==> src/rtl/cdc_req_arbiter.sv <==
// Round-robin arbiter granting one clk_i-domain resource to NUM_REQ asynchronous
// requesters, each running a 4-phase req/ack handshake through a flop synchroniser.

module dual_flop_sync #(
    parameter int unsigned MIDDLE_STAGE_EN = 0
) (
    input  logic clk_i,
    input  logic arst_ni,
    input  logic d_i,
    output logic q_o
);

    localparam int unsigned STAGES = 2 + MIDDLE_STAGE_EN;

    logic [STAGES-1:0] sync_q;

    always_ff @(posedge clk_i or negedge arst_ni) begin
        if (!arst_ni) begin
            sync_q <= '0;
        end else begin
            sync_q <= {sync_q[STAGES-2:0], d_i};
        end
    end

    assign q_o = sync_q[STAGES-1];

endmodule

module cdc_req_arbiter #(
    parameter  int unsigned NUM_REQ           = 4,
    parameter  int unsigned SYNC_MIDDLE_STAGE = 0,
    localparam int unsigned IDX_W             = $clog2(NUM_REQ)
) (
    input  logic               clk_i,
    input  logic               arst_ni,
    input  logic [NUM_REQ-1:0] req_i,
    output logic [NUM_REQ-1:0] ack_o,
    output logic               gnt_valid_o,
    output logic [IDX_W-1:0]   gnt_idx_o,
    input  logic               gnt_done_i,
    output logic               proto_err_o
);

    localparam logic [1:0] CH_IDLE    = 2'd0;
    localparam logic [1:0] CH_GRANTED = 2'd1;
    localparam logic [1:0] CH_ACKED   = 2'd2;

    localparam logic [0:0] ARB_IDLE = 1'b0;
    localparam logic [0:0] ARB_BUSY = 1'b1;

    logic [NUM_REQ-1:0] req_s;
    logic [NUM_REQ-1:0] pending;

    logic [1:0]         ch_q [NUM_REQ];
    logic [1:0]         ch_d [NUM_REQ];
    logic [NUM_REQ-1:0] ack_q, ack_d;
    logic [0:0]         arb_q, arb_d;
    logic [IDX_W-1:0]   last_q, last_d;
    logic [IDX_W-1:0]   gnt_idx_q, gnt_idx_d;
    logic               proto_err_q, proto_err_d;

    logic               found;
    logic [IDX_W-1:0]   win_idx;
    logic               grant_now;
    logic               done_now;

    for (genvar g = 0; g < NUM_REQ; g++) begin : g_sync
        dual_flop_sync #(
            .MIDDLE_STAGE_EN(SYNC_MIDDLE_STAGE)
        ) u_sync (
            .clk_i  (clk_i),
            .arst_ni(arst_ni),
            .d_i    (req_i[g]),
            .q_o    (req_s[g])
        );
    end

    always_comb begin
        for (int unsigned i = 0; i < NUM_REQ; i++) begin
            pending[i] = req_s[i] && (ch_q[i] == CH_IDLE);
        end
    end

    // Search begins one past the last winner; offsets 1..NUM_REQ wrap back to last_q itself.
    always_comb begin
        int unsigned idx;
        found   = 1'b0;
        win_idx = '0;
        for (int unsigned k = 1; k <= NUM_REQ; k++) begin
            idx = 32'(last_q) + k;
            if (idx >= NUM_REQ) begin
                idx = idx - NUM_REQ;
            end
            if (!found && pending[IDX_W'(idx)]) begin
                found   = 1'b1;
                win_idx = IDX_W'(idx);
            end
        end
    end

    always_comb begin
        arb_d     = arb_q;
        last_d    = last_q;
        gnt_idx_d = gnt_idx_q;
        grant_now = 1'b0;
        done_now  = 1'b0;
        case (arb_q)
            ARB_IDLE: begin
                if (found) begin
                    arb_d     = ARB_BUSY;
                    last_d    = win_idx;
                    gnt_idx_d = win_idx;
                    grant_now = 1'b1;
                end
            end
            default: begin
                if (gnt_done_i) begin
                    arb_d    = ARB_IDLE;
                    done_now = 1'b1;
                end
            end
        endcase
    end

    always_comb begin
        proto_err_d = 1'b0;
        for (int unsigned i = 0; i < NUM_REQ; i++) begin
            ch_d[i] = ch_q[i];
            case (ch_q[i])
                CH_IDLE: begin
                    if (grant_now && (win_idx == IDX_W'(i))) begin
                        ch_d[i] = CH_GRANTED;
                    end
                end
                CH_GRANTED: begin
                    // Only one channel can be GRANTED, so done_now always belongs to it.
                    if (done_now) begin
                        if (req_s[i]) begin
                            ch_d[i] = CH_ACKED;
                        end else begin
                            ch_d[i]     = CH_IDLE;
                            proto_err_d = 1'b1;
                        end
                    end
                end
                CH_ACKED: begin
                    if (!req_s[i]) begin
                        ch_d[i] = CH_IDLE;
                    end
                end
                default: begin
                    ch_d[i] = CH_IDLE;
                end
            endcase
            ack_d[i] = (ch_d[i] == CH_ACKED);
        end
    end

    always_ff @(posedge clk_i or negedge arst_ni) begin
        if (!arst_ni) begin
            for (int unsigned i = 0; i < NUM_REQ; i++) begin
                ch_q[i] <= CH_IDLE;
            end
            ack_q       <= '0;
            arb_q       <= ARB_IDLE;
            last_q      <= IDX_W'(NUM_REQ - 1);
            gnt_idx_q   <= '0;
            proto_err_q <= 1'b0;
        end else begin
            for (int unsigned i = 0; i < NUM_REQ; i++) begin
                ch_q[i] <= ch_d[i];
            end
            ack_q       <= ack_d;
            arb_q       <= arb_d;
            last_q      <= last_d;
            gnt_idx_q   <= gnt_idx_d;
            proto_err_q <= proto_err_d;
        end
    end

    assign ack_o       = ack_q;
    assign gnt_valid_o = (arb_q == ARB_BUSY);
    assign gnt_idx_o   = gnt_idx_q;
    assign proto_err_o = proto_err_q;

endmodule

==> config.mk <==
export PLATFORM = ihp-sg13g2
export DESIGN_NAME = cdc_req_arbiter
export DESIGN_NICKNAME = d
export VERILOG_FILES = /design/src/rtl/cdc_req_arbiter.sv
export SDC_FILE = /design/constraint.sdc
export NUM_CORES = 1
export LEC_CHECK = 0
export BUFFER_PORTS_ARGS = -buffer_cell sg13g2_buf_2
export CAP_MARGIN = 20
export CORE_AREA = 24 24 87 90
export CTS_BUF_LIST = sg13g2_buf_4
export DETAILED_ROUTE_END_ITERATION = 7
export DIE_AREA = 0 0 111 114
export MAX_ROUTING_LAYER = Metal4
export PLACE_DENSITY = 0.79
export SLEW_MARGIN = 30
export SYNTH_ARGS = -nofsm -noshare
export SYNTH_HDL_FRONTEND = slang
export SYNTH_SLANG_ARGS = --single-unit
==> constraint.sdc <==
create_clock -name clk_i -period 0.9 [get_ports clk_i]
set_input_delay 0.18 -clock clk_i [delete_from_list [all_inputs] [get_ports clk_i]]
set_output_delay 0.18 -clock clk_i [all_outputs]
set_load 0.005 [all_outputs]
==> ihp-sg13g2_excerpts/config.mk <==
# Excerpt of ihp-sg13g2/config.mk
# The design's config.mk overrides what is set with ?=.
export DONT_USE_CELLS += \
sg13g2_lgcp_1 \
sg13g2_sighold \
sg13g2_slgcp_1 \
sg13g2_dfrbp_2
export IO_PLACER_V ?= Metal2
export IO_PLACER_H ?= Metal3
export MIN_ROUTING_LAYER    ?= Metal2
export MAX_ROUTING_LAYER    ?= Metal5
==> ihp-sg13g2_excerpts/tech.lef <==
# Excerpt of ihp-sg13g2/lef/sg13g2_tech.lef
LAYER Metal1
  TYPE ROUTING ;
  DIRECTION HORIZONTAL ;
  PITCH 0.42 ;
  WIDTH 0.16 ;
END Metal1
LAYER Metal2
  TYPE ROUTING ;
  DIRECTION VERTICAL ;
  PITCH 0.48 ;
  WIDTH 0.20 ;
END Metal2
LAYER Metal3
  TYPE ROUTING ;
  DIRECTION HORIZONTAL ;
  PITCH 0.42 ;
  WIDTH 0.20 ;
END Metal3
LAYER Metal4
  TYPE ROUTING ;
  DIRECTION VERTICAL ;
  PITCH 0.48 ;
  WIDTH 0.20 ;
END Metal4
LAYER Metal5
  TYPE ROUTING ;
  DIRECTION HORIZONTAL ;
  PITCH 0.42 ;
  WIDTH 0.20 ;
END Metal5
# Excerpt of ihp-sg13g2/lef/sg13g2_stdcell.lef
SITE CoreSite
  CLASS CORE ;
  SIZE 0.48 BY 3.78 ;
END CoreSite
==> ihp-sg13g2_excerpts/setRC.tcl <==
# Excerpt of ihp-sg13g2/setRC.tcl
# kohm/um and pF/um, for estimates until the routed wires are extracted.
set_layer_rc -layer Metal2 -resistance 2.53519E-03 -capacitance 1.69121E-04
set_layer_rc -layer Metal3 -resistance 1.54329E-03 -capacitance 1.82832E-04
set_layer_rc -layer Metal4 -resistance 6.31424E-04 -capacitance 1.66454E-04
set_layer_rc -layer Metal5 -resistance 6.84051E-04 -capacitance 8.57431E-05
set_wire_rc -signal -resistance 2.07259E-03 -capacitance 1.73072E-04
set_wire_rc -clock -resistance 2.48603E-03 -capacitance 1.44812E-04
==> ihp-sg13g2_excerpts/cells.lib <==
/* Parts of the Liberty data used for synthesis and timing (excerpt, values as in the source).
   Cells: for some kinds of gate, the type with the most total area after synthesis of the first
   run. Some cells of the worst setup path after synthesis of the first run are included. Some of
   that path's arcs have their delay table, with only the index points near the path's slews and
   loads. Of an arc's conditions, only those that set its delay on the path are kept. Everything
   else is left out. */
/* ihp-sg13g2/lib/sg13g2_stdcell_typ_1p20V_25C.lib */
library (sg13g2_stdcell_typ_1p20V_25C) {
  delay_model : table_lookup;
  capacitive_load_unit (1,pf);
  leakage_power_unit : "1pW";
  time_unit : "1ns";
  voltage_unit : "1V";
  nom_temperature : 25;
  nom_voltage : 1.2;
  operating_conditions (sg13g2_stdcell_typ_1p20V_25C) {
    process : 1;
    temperature : 25;
    voltage : 1.2;
  }
  lu_table_template (TIMING_DELAY_7x7ds1) {
    variable_1 : input_net_transition;
    variable_2 : total_output_net_capacitance;
  }
  cell (sg13g2_a21oi_1) {
    area : 9.072;
    cell_leakage_power : 114.477;
    pin (Y) {
      direction : "output";
      function : "!((A1*A2)+B1)";
    }
    pin (A1) {
      direction : "input";
      capacitance : 0.00301392;
    }
    pin (A2) {
      direction : "input";
      capacitance : 0.00304949;
    }
    pin (B1) {
      direction : "input";
      capacitance : 0.00287829;
    }
  }
  cell (sg13g2_a221oi_1) {
    area : 14.5152;
    pin (Y) {
      direction : "output";
      function : "!((A1*A2)+(B1*B2)+C1)";
      timing () {
        related_pin : "B2";
        timing_sense : negative_unate;
        timing_type : combinational;
        when : "(A1 * !A2 * B1 * !C1)";
        cell_rise (TIMING_DELAY_7x7ds1) {
          index_1 ("0.0966, 0.174");
          index_2 ("0.001, 0.0234");
          values ( \
            "0.136267, 0.33759", \
            "0.157489, 0.364341" \
          );
        }
      }
    }
    pin (A1) {
      direction : "input";
      capacitance : 0.00296655;
    }
    pin (A2) {
      direction : "input";
      capacitance : 0.00300247;
    }
    pin (B1) {
      direction : "input";
      capacitance : 0.00292453;
    }
    pin (B2) {
      direction : "input";
      capacitance : 0.00302059;
    }
    pin (C1) {
      direction : "input";
      capacitance : 0.0028559;
    }
  }
  cell (sg13g2_dfrbpq_1) {
    area : 48.9888;
    cell_leakage_power : 510.516;
    pin (Q) {
      direction : "output";
      function : "IQ";
      timing () {
        related_pin : "CLK";
        timing_sense : non_unate;
        timing_type : rising_edge;
        cell_fall (TIMING_DELAY_7x7ds1) {
          index_1 ("0.0186, 0.0966, 0.174");
          index_2 ("0.001, 0.0234");
          values ( \
            "0.154285, 0.209118", \
            "0.191894, 0.246853", \
            "0.217177, 0.272107" \
          );
        }
      }
    }
    pin (CLK) {
      direction : "input";
      capacitance : 0.00276968;
    }
    pin (D) {
      direction : "input";
      capacitance : 0.00141962;
    }
    pin (RESET_B) {
      direction : "input";
      capacitance : 0.00508666;
    }
    ff (IQ,IQN) {
      clear : "RESET_B'";
      clocked_on : "CLK";
      next_state : "D";
    }
  }
  cell (sg13g2_nand2_1) {
    area : 7.2576;
    cell_leakage_power : 81.2456;
    pin (Y) {
      direction : "output";
      function : "!(A*B)";
    }
    pin (A) {
      direction : "input";
      capacitance : 0.00288593;
    }
    pin (B) {
      direction : "input";
      capacitance : 0.00297812;
    }
  }
  cell (sg13g2_nand2b_1) {
    area : 9.072;
    pin (Y) {
      direction : "output";
      function : "!(!A_N*B)";
      timing () {
        related_pin : "A_N";
        timing_sense : positive_unate;
        timing_type : combinational;
        cell_rise (TIMING_DELAY_7x7ds1) {
          index_1 ("0.0966, 0.174, 0.3294");
          index_2 ("0.001, 0.0234");
          values ( \
            "0.0854411, 0.151485", \
            "0.106475, 0.173123", \
            "0.136113, 0.205001" \
          );
        }
      }
    }
    pin (A_N) {
      direction : "input";
      capacitance : 0.00224218;
    }
    pin (B) {
      direction : "input";
      capacitance : 0.00302537;
    }
  }
  cell (sg13g2_nor2_2) {
    area : 10.8864;
    pin (Y) {
      direction : "output";
      function : "!(A+B)";
      timing () {
        related_pin : "A";
        timing_sense : negative_unate;
        timing_type : combinational;
        cell_rise (TIMING_DELAY_7x7ds1) {
          index_1 ("0.0186, 0.0966");
          index_2 ("0.001, 0.0234, 0.039");
          values ( \
            "0.0393946, 0.106203, 0.15156", \
            "0.0627281, 0.136898, 0.183051" \
          );
        }
      }
    }
    pin (A) {
      direction : "input";
      capacitance : 0.00580332;
    }
    pin (B) {
      direction : "input";
      capacitance : 0.00560432;
    }
  }
  cell (sg13g2_nor2b_1) {
    area : 9.072;
    cell_leakage_power : 130.258;
    pin (Y) {
      direction : "output";
      function : "!(A+!B_N)";
    }
    pin (A) {
      direction : "input";
      capacitance : 0.00292348;
    }
    pin (B_N) {
      direction : "input";
      capacitance : 0.00226593;
    }
  }
  cell (sg13g2_o21ai_1) {
    area : 9.072;
    cell_leakage_power : 126.64;
    pin (Y) {
      direction : "output";
      function : "!((A1+A2)*B1)";
      timing () {
        related_pin : "A2";
        timing_sense : negative_unate;
        timing_type : combinational;
        cell_fall (TIMING_DELAY_7x7ds1) {
          index_1 ("0.0186, 0.0966, 0.174");
          index_2 ("0.001, 0.0234");
          values ( \
            "0.0393224, 0.133673", \
            "0.0625656, 0.168741", \
            "0.0752713, 0.197652" \
          );
        }
      }
    }
    pin (A1) {
      direction : "input";
      capacitance : 0.00337155;
    }
    pin (A2) {
      direction : "input";
      capacitance : 0.0033406;
    }
    pin (B1) {
      direction : "input";
      capacitance : 0.00320963;
    }
  }
}
# Use of the excerpt's cells after synthesis of the first run
# synth_cell_usage
cell	count	area_um2
dfrbpq_1	22	1077.8
nor2b_1	9	81.6
a21oi_1	7	63.5
nand2_1	8	58.1
o21ai_1	6	54.4
a221oi_1	2	29.0
nand2b_1	2	18.1
nor2_2	1	10.9
other types (14)	39	339.1
total	96	1732.6

# Slew, load and delay along the worst setup path after synthesis of the first run
# Ideal clock, no wire load.
# synth_launch
kind	reg2reg
launch_clk_at_ns	0.0000
# synth_arcs
cell	arc	edge_in_out	in_slew_ns	load_cap_pF	arc_delay_ns
dfrbpq_1	CLK -> Q	rise -> fall	0.0000	0.0109	0.1696
nor2_2	A -> Y	fall -> rise	0.0430	0.0125	0.0821
nand4_1	D -> Y	rise -> fall	0.0731	0.0061	0.1418
a221oi_1	B2 -> Y	fall -> rise	0.1097	0.0113	0.2330
nand2b_1	A_N -> Y	rise -> rise	0.2117	0.0071	0.1318
o21ai_1	A2 -> Y	rise -> fall	0.0608	0.0014	0.0538
# synth_capture
arrival_time_ns	0.8122
t_required_ns	0.7713
path_slack_ns	-0.0409

==> results of run 1 <==
-- cell usage after synthesis, types with 2 or more instances --
cell type,n
a21oi_1,7
a221oi_1,2
a22oi_1,4
and2_1,2
buf_1,4
dfrbpq_1,22
inv_1,7
nand2_1,8
nand2b_1,2
nor2_1,10
nor2b_1,9
nor3_1,3
nor4_1,2
o21ai_1,6
-- metal layers --
metal   up-vias  track usage (%)  part of all wire (%)
Metal5        -                -                     0
Metal4        0           0.5399                   7.8
Metal3       54            6.223                    41
Metal2      388            11.07                    51
Metal1      456                -                     -
-- report_power, final --
part / switching [mW] / total, mW / internal, mW
Sequential: 0.00502 / 1.30 / 1.30
Clock: 0.208 / 0.419 / 0.211
Combinational: 0.0243 / 0.0404 / 0.0160
Total: 0.237 / 1.76 / 1.53
-- through the flow --
| stage | area (µm²) | std cells | utilization [%] |
|---|---|---|---|
| global route | 2283 | 153 | 60.02 |
| global placement | 2067 | 138 | 54.34 |
| CTS | 2241 | 150 | 58.92 |
| floorplan | 1733 | 96 | - |
| finish | 2283 | 153 | 60.02 |
| detailed placement | 2067 | 138 | 54.34 |
-- cell families (layout without fill, tap and decap cells) --
group / count (synthesis) / in the layout / synth area share [%]
buf+inv: 11 / 68 / 3.875
flops: 22 / 22 / 62.20
simple gates: 42 / 42 / 21.05
mux: 1 / 1 / 1.047
compound gates: 20 / 20 / 11.82
-- area by class of cell --
| cell class | instances | area [µm²] | share of cell area [%] |
|---|---|---|---|
| flip-flops and latches | 22 | 1089 | 47.69 |
| multi-input cells | 63 | 645.9 | 28.30 |
| repair buffers | 54 | 426.4 | 18.68 |
| clock buffers | 5 | 72.58 | 3.180 |
| inverters | 7 | 38.10 | 1.669 |
| clock inverters | 2 | 10.89 | 0.4769 |
-- state kept, by name (all words and copies together), names as in the netlist --
register,cells
g_sync.u_sync.sync_q,8
ch_q,7
last_q,2
gnt_idx_o,2
gnt_valid_o,1
ack_o,1
proto_err_o,1
-- worst max-delay path: stages (launching register included) --
cell	delay (ns)
dfrbpq_2	0.19
nor2_2	0.11
a22oi_1	0.13
buf_2	0.11
a21oi_2	0.13
buf_1	0.12
mux2_1	0.16
-- worst paths after layout --
check | from | to | slack [ns] | depth (start not counted)
worst max-delay path | ack_o[3] | last_q[0] | -0.16 | 6
worst min-delay path | req_i[1] | g_sync[1].u_sync.sync_q[0] | 0.08 | 1
worst max register to register | ack_o[3] | last_q[0] | -0.16 | 6
worst min register to register | g_sync[3].u_sync.sync_q[0] | g_sync[3].u_sync.sync_q[1] | 0.20 | 0
max in group asynchronous | arst_ni | proto_err_o | 0.45 | 2
min in group asynchronous | arst_ni | ch_q[7] | 0.23 | 1
-- repair_timing --
action,4_1_cts,5_1_grt
resized for setup,8,8
pin swaps,6,8
endpoints found under the setup margin,8,9
setup buffers,5,7
==> out/results.txt, run 1 <==
Tap Count = 0
CTS tree = built
leading area contributor after synthesis = dfrbpq_1
Post-CTS Hold Buffers = 0
pins over their fanout limit = 0
Peak VDD IR = 0.006348 V
Crit Path Category = reg2reg
Layout fillers = 203
Vias/cell = 5.869
Ys Warns = 1
fmax = 943.0 MHz
Layout area overhead = 31.73%
outcome = finished with violations
Metal2 wire length = 1838 µm
Post-Syn Instances = 96
commonest non-fill, non-tap cells in the layout = buf_1, buf_2, dfrbpq_1, inv_1
Top FF cell, synth = dfrbpq_1
Netlist cell types = 22
core footprint = 3803 µm²
clk slew on worst S/H paths = 0.04 ns
register area share after synthesis = 62.20%
DRT Pass-1 Iters = 4
Die Width = 111 µm
synth top area cells = dfrbpq_1, nor2b_1, nor2_1
Worst Path Max Fanout = 6
CP Capture Type = register
Final Slew Violations = 0
crit path launch type = register
first-pass GRT wire length = 5688 µm
total grt overflow = 0
vias in the first global route = 879
initial core utilization = 45.56%
Tmin final = 1.060 ns
pre-CTS setup slack = -0.1471 ns
Sink Count = 22
die area = 12650 µm²
flop and latch count out of synthesis = 22
Max-Cap Viols = 0
DR WL/cell = 23.70 µm
Post-Syn Area = 1733 µm²
Avg Cell Area, Syn = 18.05 µm²
Slew HR = 91.58%
vias post-DR = 898
share of layout cells above drive strength 1 = 27.45%
Critical Path RT = 0.97 ns
GP Congestion = 0.6153
Post-Syn Nets = 103
clock latency on the worst-skew pair = 0.19 ns
root buf cell = buf_4
Inserted Clock Buffers = 5
pwr/cell area = 773.0 nW/µm²
clk_skew = 0.003721 ns
setup violators final = 8
Tot Pwr = 1.764 mW
worst path arrival time = 1.13 ns
hold slack = 0.07725 ns
Rows = 16
final hold vios = 0
largest net degree at the start of global routing = 9
hpwl dp = 2532 µm
clk buf depth = 2
Metal3 WL post-DR = 1503 µm
fin nets = 160
H-tree Lvls = 2
worst hold path type = in2reg
initial antenna violation count = 0
worst slew pin tran = 0.2110 ns
IO Port Bufs = 14
area share of the largest cell type after synthesis = 62.20%
commonest non-fill, non-tap cell in the layout = buf_1
Iter 0 DRT Violations = 94
GRT Total Usage = 5.974%
RSZ-0062 raised after global routing = yes
Final ANT Viol Nets = 0
failing checks = setup timing
# DRC = 0
Metal4 WL = 283 µm
# IOs = 15
setup_tns = -1.089 ns
period utilization = 117.8%
Leakage = 107.2 nW
drt total wl = 3626 µm
Die Height = 114 µm
ant diodes = 0
final worst slack = -0.1605 ns
Power figures use the tool's default switching activity.
==> run 2, diff against run 1 <==
--- a/config.mk
+++ b/config.mk
@@ -13,4 +13,6 @@
 export DIE_AREA = 0 0 111 114
+export GPL_TIMING_DRIVEN = 0
 export MAX_ROUTING_LAYER = Metal4
 export PLACE_DENSITY = 0.79
+export RECOVER_POWER = 25
 export SLEW_MARGIN = 30
--- a/constraint.sdc
+++ b/constraint.sdc
@@ -3,2 +3,2 @@
 set_output_delay 0.18 -clock clk_i [all_outputs]
-set_load 0.005 [all_outputs]
+set_load 0.05 [all_outputs]
==> run 2 against run 1 <==
The run still ends with setup timing unresolved. Die area unchanged. Final cell count decreased by 15%. Hold slack got worse by 0.00062 ns. Combinational power decreased by 20%. Global-route usage decreased by 0.74 points. Via count decreased by 12%. Largest cell class unchanged. Highest routed layer unchanged.
==> out/results.txt, run 2 (same netlist as run 1, synthesis figures left out) <==
outcome = finished with violations
failing checks = setup timing
fin util = 55.73% (-4.3 points)
GRT Total Usage = 5.238% (-0.74 points)
RSZ-0062 raised after global routing = yes
Net Sw Power = 237.0 µW (about the same)
Sink Count = 22 (unchanged)
Post-CTS Hold Buffers = 0 (unchanged)
Largest Register = g_sync.u_sync.sync_q
max FFs per register = 8 (unchanged)
Critical Path RT = 0.96 ns (about the same)
# DRC = 0 (unchanged)
worst path arrival time = 1.15 ns (+0.02 ns)
commonest non-fill, non-tap cell in the layout = dfrbpq_1
share of layout cells above drive strength 1 = 29.23% (+1.8 points)
final worst slack = -0.1925 ns (-0.03203 ns)
Inserted Clock Buffers = 5 (unchanged)
vias post-DR = 789 (-12%)
clock latency on the worst-skew pair = 0.19 ns (about the same)
H-tree Lvls = 2 (unchanged)
Slew HR = 90.13% (-1.5 points)
Die Width = 111 µm (unchanged)
Tap Count = 0 (unchanged)
Leakage = 117.2 nW (+9.3%)
IO Port Bufs = 14 (unchanged)
CP delay by family, top = simple AND/OR/NAND/NOR gates
Max-Cap Viols = 0 (unchanged)
initial core utilization = 45.56% (unchanged)
first-pass GRT wire length = 5025 µm (-12%)
Final ANT Viol Nets = 0 (unchanged)
fmax = 915.3 MHz (-2.9%)
initial antenna violation count = 0 (unchanged)
hold slack = 0.07664 ns (-0.0006160 ns)
CP Capture Type = register
Critical path buffers and inverters = 0 (-2)
clk buf depth = 2 (unchanged)
combinational share of power = 1.8% (-0.5 points)
total grt overflow = 0 (unchanged)
worst slew pin tran = 0.2475 ns (+0.03647 ns)
clk slew on worst S/H paths = 0.04 ns (about the same)
die area = 12650 µm² (unchanged)
root buf cell = buf_4
setup violators final = 8 (unchanged)
fin nets = 137 (-14%)
CTS tree = built
Flop pwr share = 74.1% (about the same)
Worst Path Max Fanout = 4 (-2)
# IOs = 15 (unchanged)
Die Height = 114 µm (unchanged)
Final Slew Violations = 0 (unchanged)
core footprint = 3803 µm² (unchanged)
Largest stage delay, worst path = 0.28 ns (+0.09 ns)
P_int = 1.522 mW (-0.34%)
Worst path slowest cell = a221oi_1
worst hold path type = in2reg
pins over their fanout limit = 0 (unchanged)
vias in the first global route = 798 (-9.2%)
period utilization = 121.4% (+3.6 points)
Crit Path Category = reg2reg
clock network power share = 24.0% (+0.3 points)
DR WL/cell = 23.88 µm (+0.78%)
Tmin final = 1.093 ns (+0.03203 ns)
drt total wl = 3105 µm (-14%)
Largest regs = g_sync.u_sync.sync_q: 8 flops, ch_q: 7 flops
commonest non-fill, non-tap cells in the layout = dfrbpq_1, buf_2, buf_1, inv_1, nor2b_1
Iter 0 DRT Violations = 25 (-73%)
Peak VDD IR = 0.009248 V (+46%)
GP Congestion = 0.6159 (about the same)
Vias/cell = 6.069 (+3.4%)
clk_skew = 0.004799 ns (+0.001079 ns)
crit path launch type = register
CP Cell Sequence = nor2_2 > nand3_1 > a221oi_1 > nand2_2 > o21ai_1
largest net degree at the start of global routing = 9 (unchanged)
Sw Ratio = 13.47% (+0.033 points)
final hold vios = 0 (unchanged)
final instance area = 2119 µm² (-7.2%)
hpwl dp = 2128 µm (-16%)
Placed Area = 1889 µm² (-8.6%)
Layout area overhead = 22.30%
Rows = 16 (unchanged)
ant diodes = 0 (unchanged)
DRT Pass-1 Iters = 4 (unchanged)
pwr/cell area = 830.0 nW/µm² (+7.4%)
==> run 2: cell count changes in the layout (fill, tap and decap cells not counted), moves of 2 or more <==
cell      change
buf_1        -22
dfrbpq_2      -2
dfrbpq_1      +2
buf_2         -3
a21oi_1       -2
a21oi_2       +2
==> run 2: power groups by stage <==
stage	registers (mW)	logic (mW)	clock network (mW)
final	1.30	0.0324	0.422
after CTS	1.30	0.0329	0.432
after global routing	1.30	0.0366	0.467
after global placement	1.32	0.0270	0
after detailed placement	1.32	0.0320	0
after floorplan	1.32	0.00662	0
==> run 2: final cells by class <==
cell class                      instances  area, µm²
Fill cell                             208       1684
Multi-Input combinational cell         63      635.0
Clock inverter                          2      10.89
Inverter                                7      38.10
Sequential cell                        22       1085
Timing Repair Buffer                   27      248.6
Clock buffer                            5      72.58
Buffer                                  4      29.03
==> run 2: worst reg2reg max path: stages (launching register included) <==
cell	delay (ns)
dfrbpq_2	0.19
nor2_2	0.11
nand3_1	0.15
a221oi_1	0.28
nand2_2	0.13
o21ai_1	0.11
==> run 2: metrics by stage <==
step / total power, mW / worst slack (ns) / TNS [ns] / std cells
2_1_floorplan: 1.324 / -0.001320 / -0.001320 / 96
3_3_place_gp: 1.344 / -0.1370 / -0.7584 / 110
3_5_place_dp: 1.350 / -0.2013 / -1.134 / 114
4_1_cts: 1.768 / -0.1329 / -0.7465 / 128
5_1_grt: 1.807 / -0.2673 / -1.659 / 130
6_report: 1.759 / -0.1925 / -1.183 / 130
==> run 2: worst paths after layout <==
path | depth (start not counted) | slack [ns] | startpoint | to
max in group asynchronous | 3 | 0.31 | arst_ni | ch_q[2]
max reg2reg | 5 | -0.19 | ack_o[3] | ch_q[2]
min in group asynchronous | 2 | 0.29 | arst_ni | ch_q[3]
min reg2reg | 0 | 0.19 | g_sync[0].u_sync.sync_q[0] | g_sync[0].u_sync.sync_q[1]
max | 5 | -0.19 | ack_o[3] | ch_q[2]
min | 1 | 0.08 | req_i[3] | g_sync[3].u_sync.sync_q[0]
==> run 2: timing repair <==
action,4_1_cts,5_1_grt
setup buffers,7,3
resized for setup,8,8
pin swaps,10,9
cloned,0,0
setup endpoints to repair,8,9
==> run 2: layer usage <==
metal | part of all wire, % | track usage, % | routed length [µm] | up-vias
Metal1 | - | - | - | 413
Metal2 | 54 | 9.988 | 1686 | 366
Metal3 | 44 | 5.485 | 1355 | 10
Metal4 | 2.0 | 0.1543 | 63 | 0
Metal5 | 0 | - | 0 | -
==> run 3, diff against run 2 <==
Settings changed: BUFFER_PORTS_ARGS -buffer_cell sg13g2_buf_2 to not set, CORE_AREA 24 24 87 90 to not set, CORE_MARGIN set to 24, CORE_UTILIZATION set to 40, DIE_AREA 0 0 111 114 to not set, DONT_BUFFER_PORTS set to 1, PLACE_DENSITY 0.79 to 0.69.
==> run 3 against run 2 <==
The run still ends with setup timing unresolved. Power is 0.69% lower. Sequential share of layout area rose by 3.7 points. Routed wire length shrank 11%. Critical endpoint is now ch_q[0]. Worst setup slack gained 0.020 ns. Via count fell by 11%. Clock power about the same. Final cell count shrank 13%. Global-route usage is 0.78 points lower. Core utilization fell by 5.9 points.
==> out/results.txt, run 3 (same netlist as run 1, synthesis figures left out) <==
outcome = finished with violations
failing checks = setup timing
DRT Pass-1 Iters = 4 (unchanged)
final hold vios = 0 (unchanged)
clock latency on the worst-skew pair = 0.19 ns (about the same)
DR WL/cell = 24.50 µm (+2.6%)
vias post-DR = 701 (-11%)
worst path arrival time = 1.14 ns (about the same)
P_int = 1.524 mW (+0.16%)
Crit Path Category = reg2reg
RSZ-0062 raised after global routing = yes
commonest non-fill, non-tap cell in the layout = dfrbpq_1
Final Slew Violations = 0 (unchanged)
total grt overflow = 0 (unchanged)
pins over their fanout limit = 0 (unchanged)
Largest regs = g_sync.u_sync.sync_q: 8 flops, ch_q: 7 flops
worst hold path type = in2async
# DRC = 0 (unchanged)
Metal3 Use GR = 5.693% (+0.21 points)
worst slew pin tran = 0.2552 ns (+0.007665 ns)
Largest stage delay, worst path = 0.27 ns (about the same)
Slew HR = 89.82% (-0.31 points)
Tmin final = 1.072 ns (-0.02003 ns)
Layout area overhead = 14.45%
drt total wl = 2768 µm (-11%)
r2r setup slk = -0.17 ns (+0.02 ns)
pwr/cell area = 880.9 nW/µm² (+6.1%)
Die Height = 113.8 µm (-0.16%)
Tap Count = 0 (unchanged)
root buf cell = buf_4
die area = 12950 µm² (+2.4%)
R2R depth = 5 (unchanged)
Peak VDD IR = 0.004580 V (-50%)
Leakage = 136.6 nW (+17%)
GRT Total Usage = 4.463% (-0.78 points)
Metal2 Track Usage GR = 7.313% (-2.7 points)
crit path launch type = register
CP Cell Sequence = nor2_2 > nand4_1 > a221oi_1 > nand2_2 > o21ai_1
r2r startpoint = ack_o[3]
initial antenna violation count = 0 (unchanged)
largest net degree at the start of global routing = 23 (+14)
CP Capture Type = register
ant diodes = 0 (unchanged)
fmax = 932.4 MHz (+1.9%)
share of layout cells above drive strength 1 = 21.24% (-8.0 points)
clk buf depth = 2 (unchanged)
H-tree Lvls = 2 (unchanged)
worst setup path endpoint = ch_q[0]
RR Endpoint = ch_q[0]
combinational share of power = 1.1% (-0.7 points)
clock network power share = 24.1% (about the same)
clk slew on worst S/H paths = 0.05 ns (about the same)
Flop pwr share = 74.8% (+0.7 points)
core footprint = 3977 µm² (+4.6%)
Sw Ratio = 12.74% (-0.74 points)
Worst path slowest cell = a221oi_1
final worst slack = -0.1725 ns (+0.02003 ns)
Die Width = 113.8 µm (+2.5%)
Sink Count = 22 (unchanged)
Largest Register = g_sync.u_sync.sync_q
hold slack = 0.08389 ns (+0.007254 ns)
hpwl dp = 1908 µm (-10%)
setup violators final = 8 (unchanged)
grt Metal4 use = 0% (-0.15 points)
Rows = 16 (unchanged)
commonest non-fill, non-tap cells in the layout = dfrbpq_1, inv_1, nor2b_1, nor2_1
Inserted Clock Buffers = 5 (unchanged)
dpl cells = 96 (-16%)
Vias/cell = 6.204 (+2.2%)
period utilization = 119.2% (-2.2 points)
Max-Cap Viols = 0 (unchanged)
Layout fillers = 224 (+7.7%)
Final ANT Viol Nets = 0 (unchanged)
initial core utilization = 43.57% (-2.0 points)
Critical Path RT = 0.96 ns (about the same)
first-pass GRT wire length = 4327 µm (-14%)
grt peak-use layer = Metal2
Worst Path Max Fanout = 4 (unchanged)
max FFs per register = 8 (unchanged)
IO Port Bufs = 0 (-14)
vias in the first global route = 717 (-10%)
fin nets = 120 (-12%)
GP Congestion = 0.5789 (-6.0%)
CTS tree = built
Worst Setup SP = ack_o[3]
Iter 0 DRT Violations = 41 (+64%)
final cell count without fillers = 113 (-13%)
clk_skew = 0.005820 ns (+0.001020 ns)
Tot Pwr = 1.747 mW (-0.69%)
Net Sw Power = 222.5 µW (-6.1%)
# IOs = 15 (unchanged)
run 3: layer usage:
metal | wire length (µm) | vias up
Metal5 | 0 | -
Metal4 | 73 | 0
Metal3 | 1355 | 20
Metal2 | 1339 | 305
Metal1 | - | 376
run 3: worst min-delay path by stage:
| stage | from | to | cells past startpoint |
|---|---|---|---|
| 5_1_grt | arst_ni | g_sync[3].u_sync.sync_q[0] | 0 |
| 2_1_floorplan | g_sync[0].u_sync.sync_q[0] | g_sync[0].u_sync.sync_q[1] | 0 |
| 4_1_cts | req_i[3] | g_sync[3].u_sync.sync_q[0] | 0 |
| 3_3_place_gp | g_sync[0].u_sync.sync_q[0] | g_sync[0].u_sync.sync_q[1] | 0 |
| 3_5_place_dp | g_sync[3].u_sync.sync_q[0] | g_sync[3].u_sync.sync_q[1] | 0 |
| 6_report | arst_ni | last_q[1] | 0 |
run 3: power by group through the flow:
stage | logic, mW | clock network, mW | registers [mW]
2_1_floorplan | 0.00662 | 0 | 1.32
3_3_place_gp | 0.00810 | 0 | 1.32
3_5_place_dp | 0.00827 | 0 | 1.32
4_1_cts | 0.00846 | 0.438 | 1.30
5_1_grt | 0.0208 | 0.477 | 1.31
6_report | 0.0189 | 0.422 | 1.31
run 3: layout make-up:
cell class | count | area (µm²) | area share [%]
flip-flops and latches | 22 | 1089 | 54.89
plain buffers | 4 | 32.66 | 1.647
clock buffers | 5 | 72.58 | 3.660
clock inverters | 2 | 10.89 | 0.5489
multi-input cells | 63 | 629.6 | 31.75
inverters | 7 | 38.10 | 1.921
repair buffers | 10 | 110.7 | 5.581
run 3: what timing repair did:
action	in CTS	in global routing
setup buffers	5	2
endpoints found under the hold margin	0	4
hold buffers	0	4
setup endpoints to repair	8	11
pin swaps	8	3
gates resized for setup	7	8
run 3: critical path, delay by kind of cell, from the launching register on:
family | cells | cell delay, ns
and+or+nand+nor | 3 | 0.37
DFF | 1 | 0.19
AOI/OAI and AO/OA | 2 | 0.39
run 3: metrics by stage:
stage / area, µm² / setup WS [ns] / TNS, ns / utilization, %
2_1_floorplan: 1733 / -0.001320 / -0.001320 / -
3_3_place_gp: 1733 / -0.1401 / -0.7868 / 43.57
3_5_place_dp: 1733 / -0.1767 / -0.9836 / 43.57
4_1_cts: 1871 / -0.1416 / -0.7278 / 47.03
5_1_grt: 1983 / -0.2131 / -1.360 / 49.86
6_report: 1983 / -0.1725 / -1.003 / 49.86
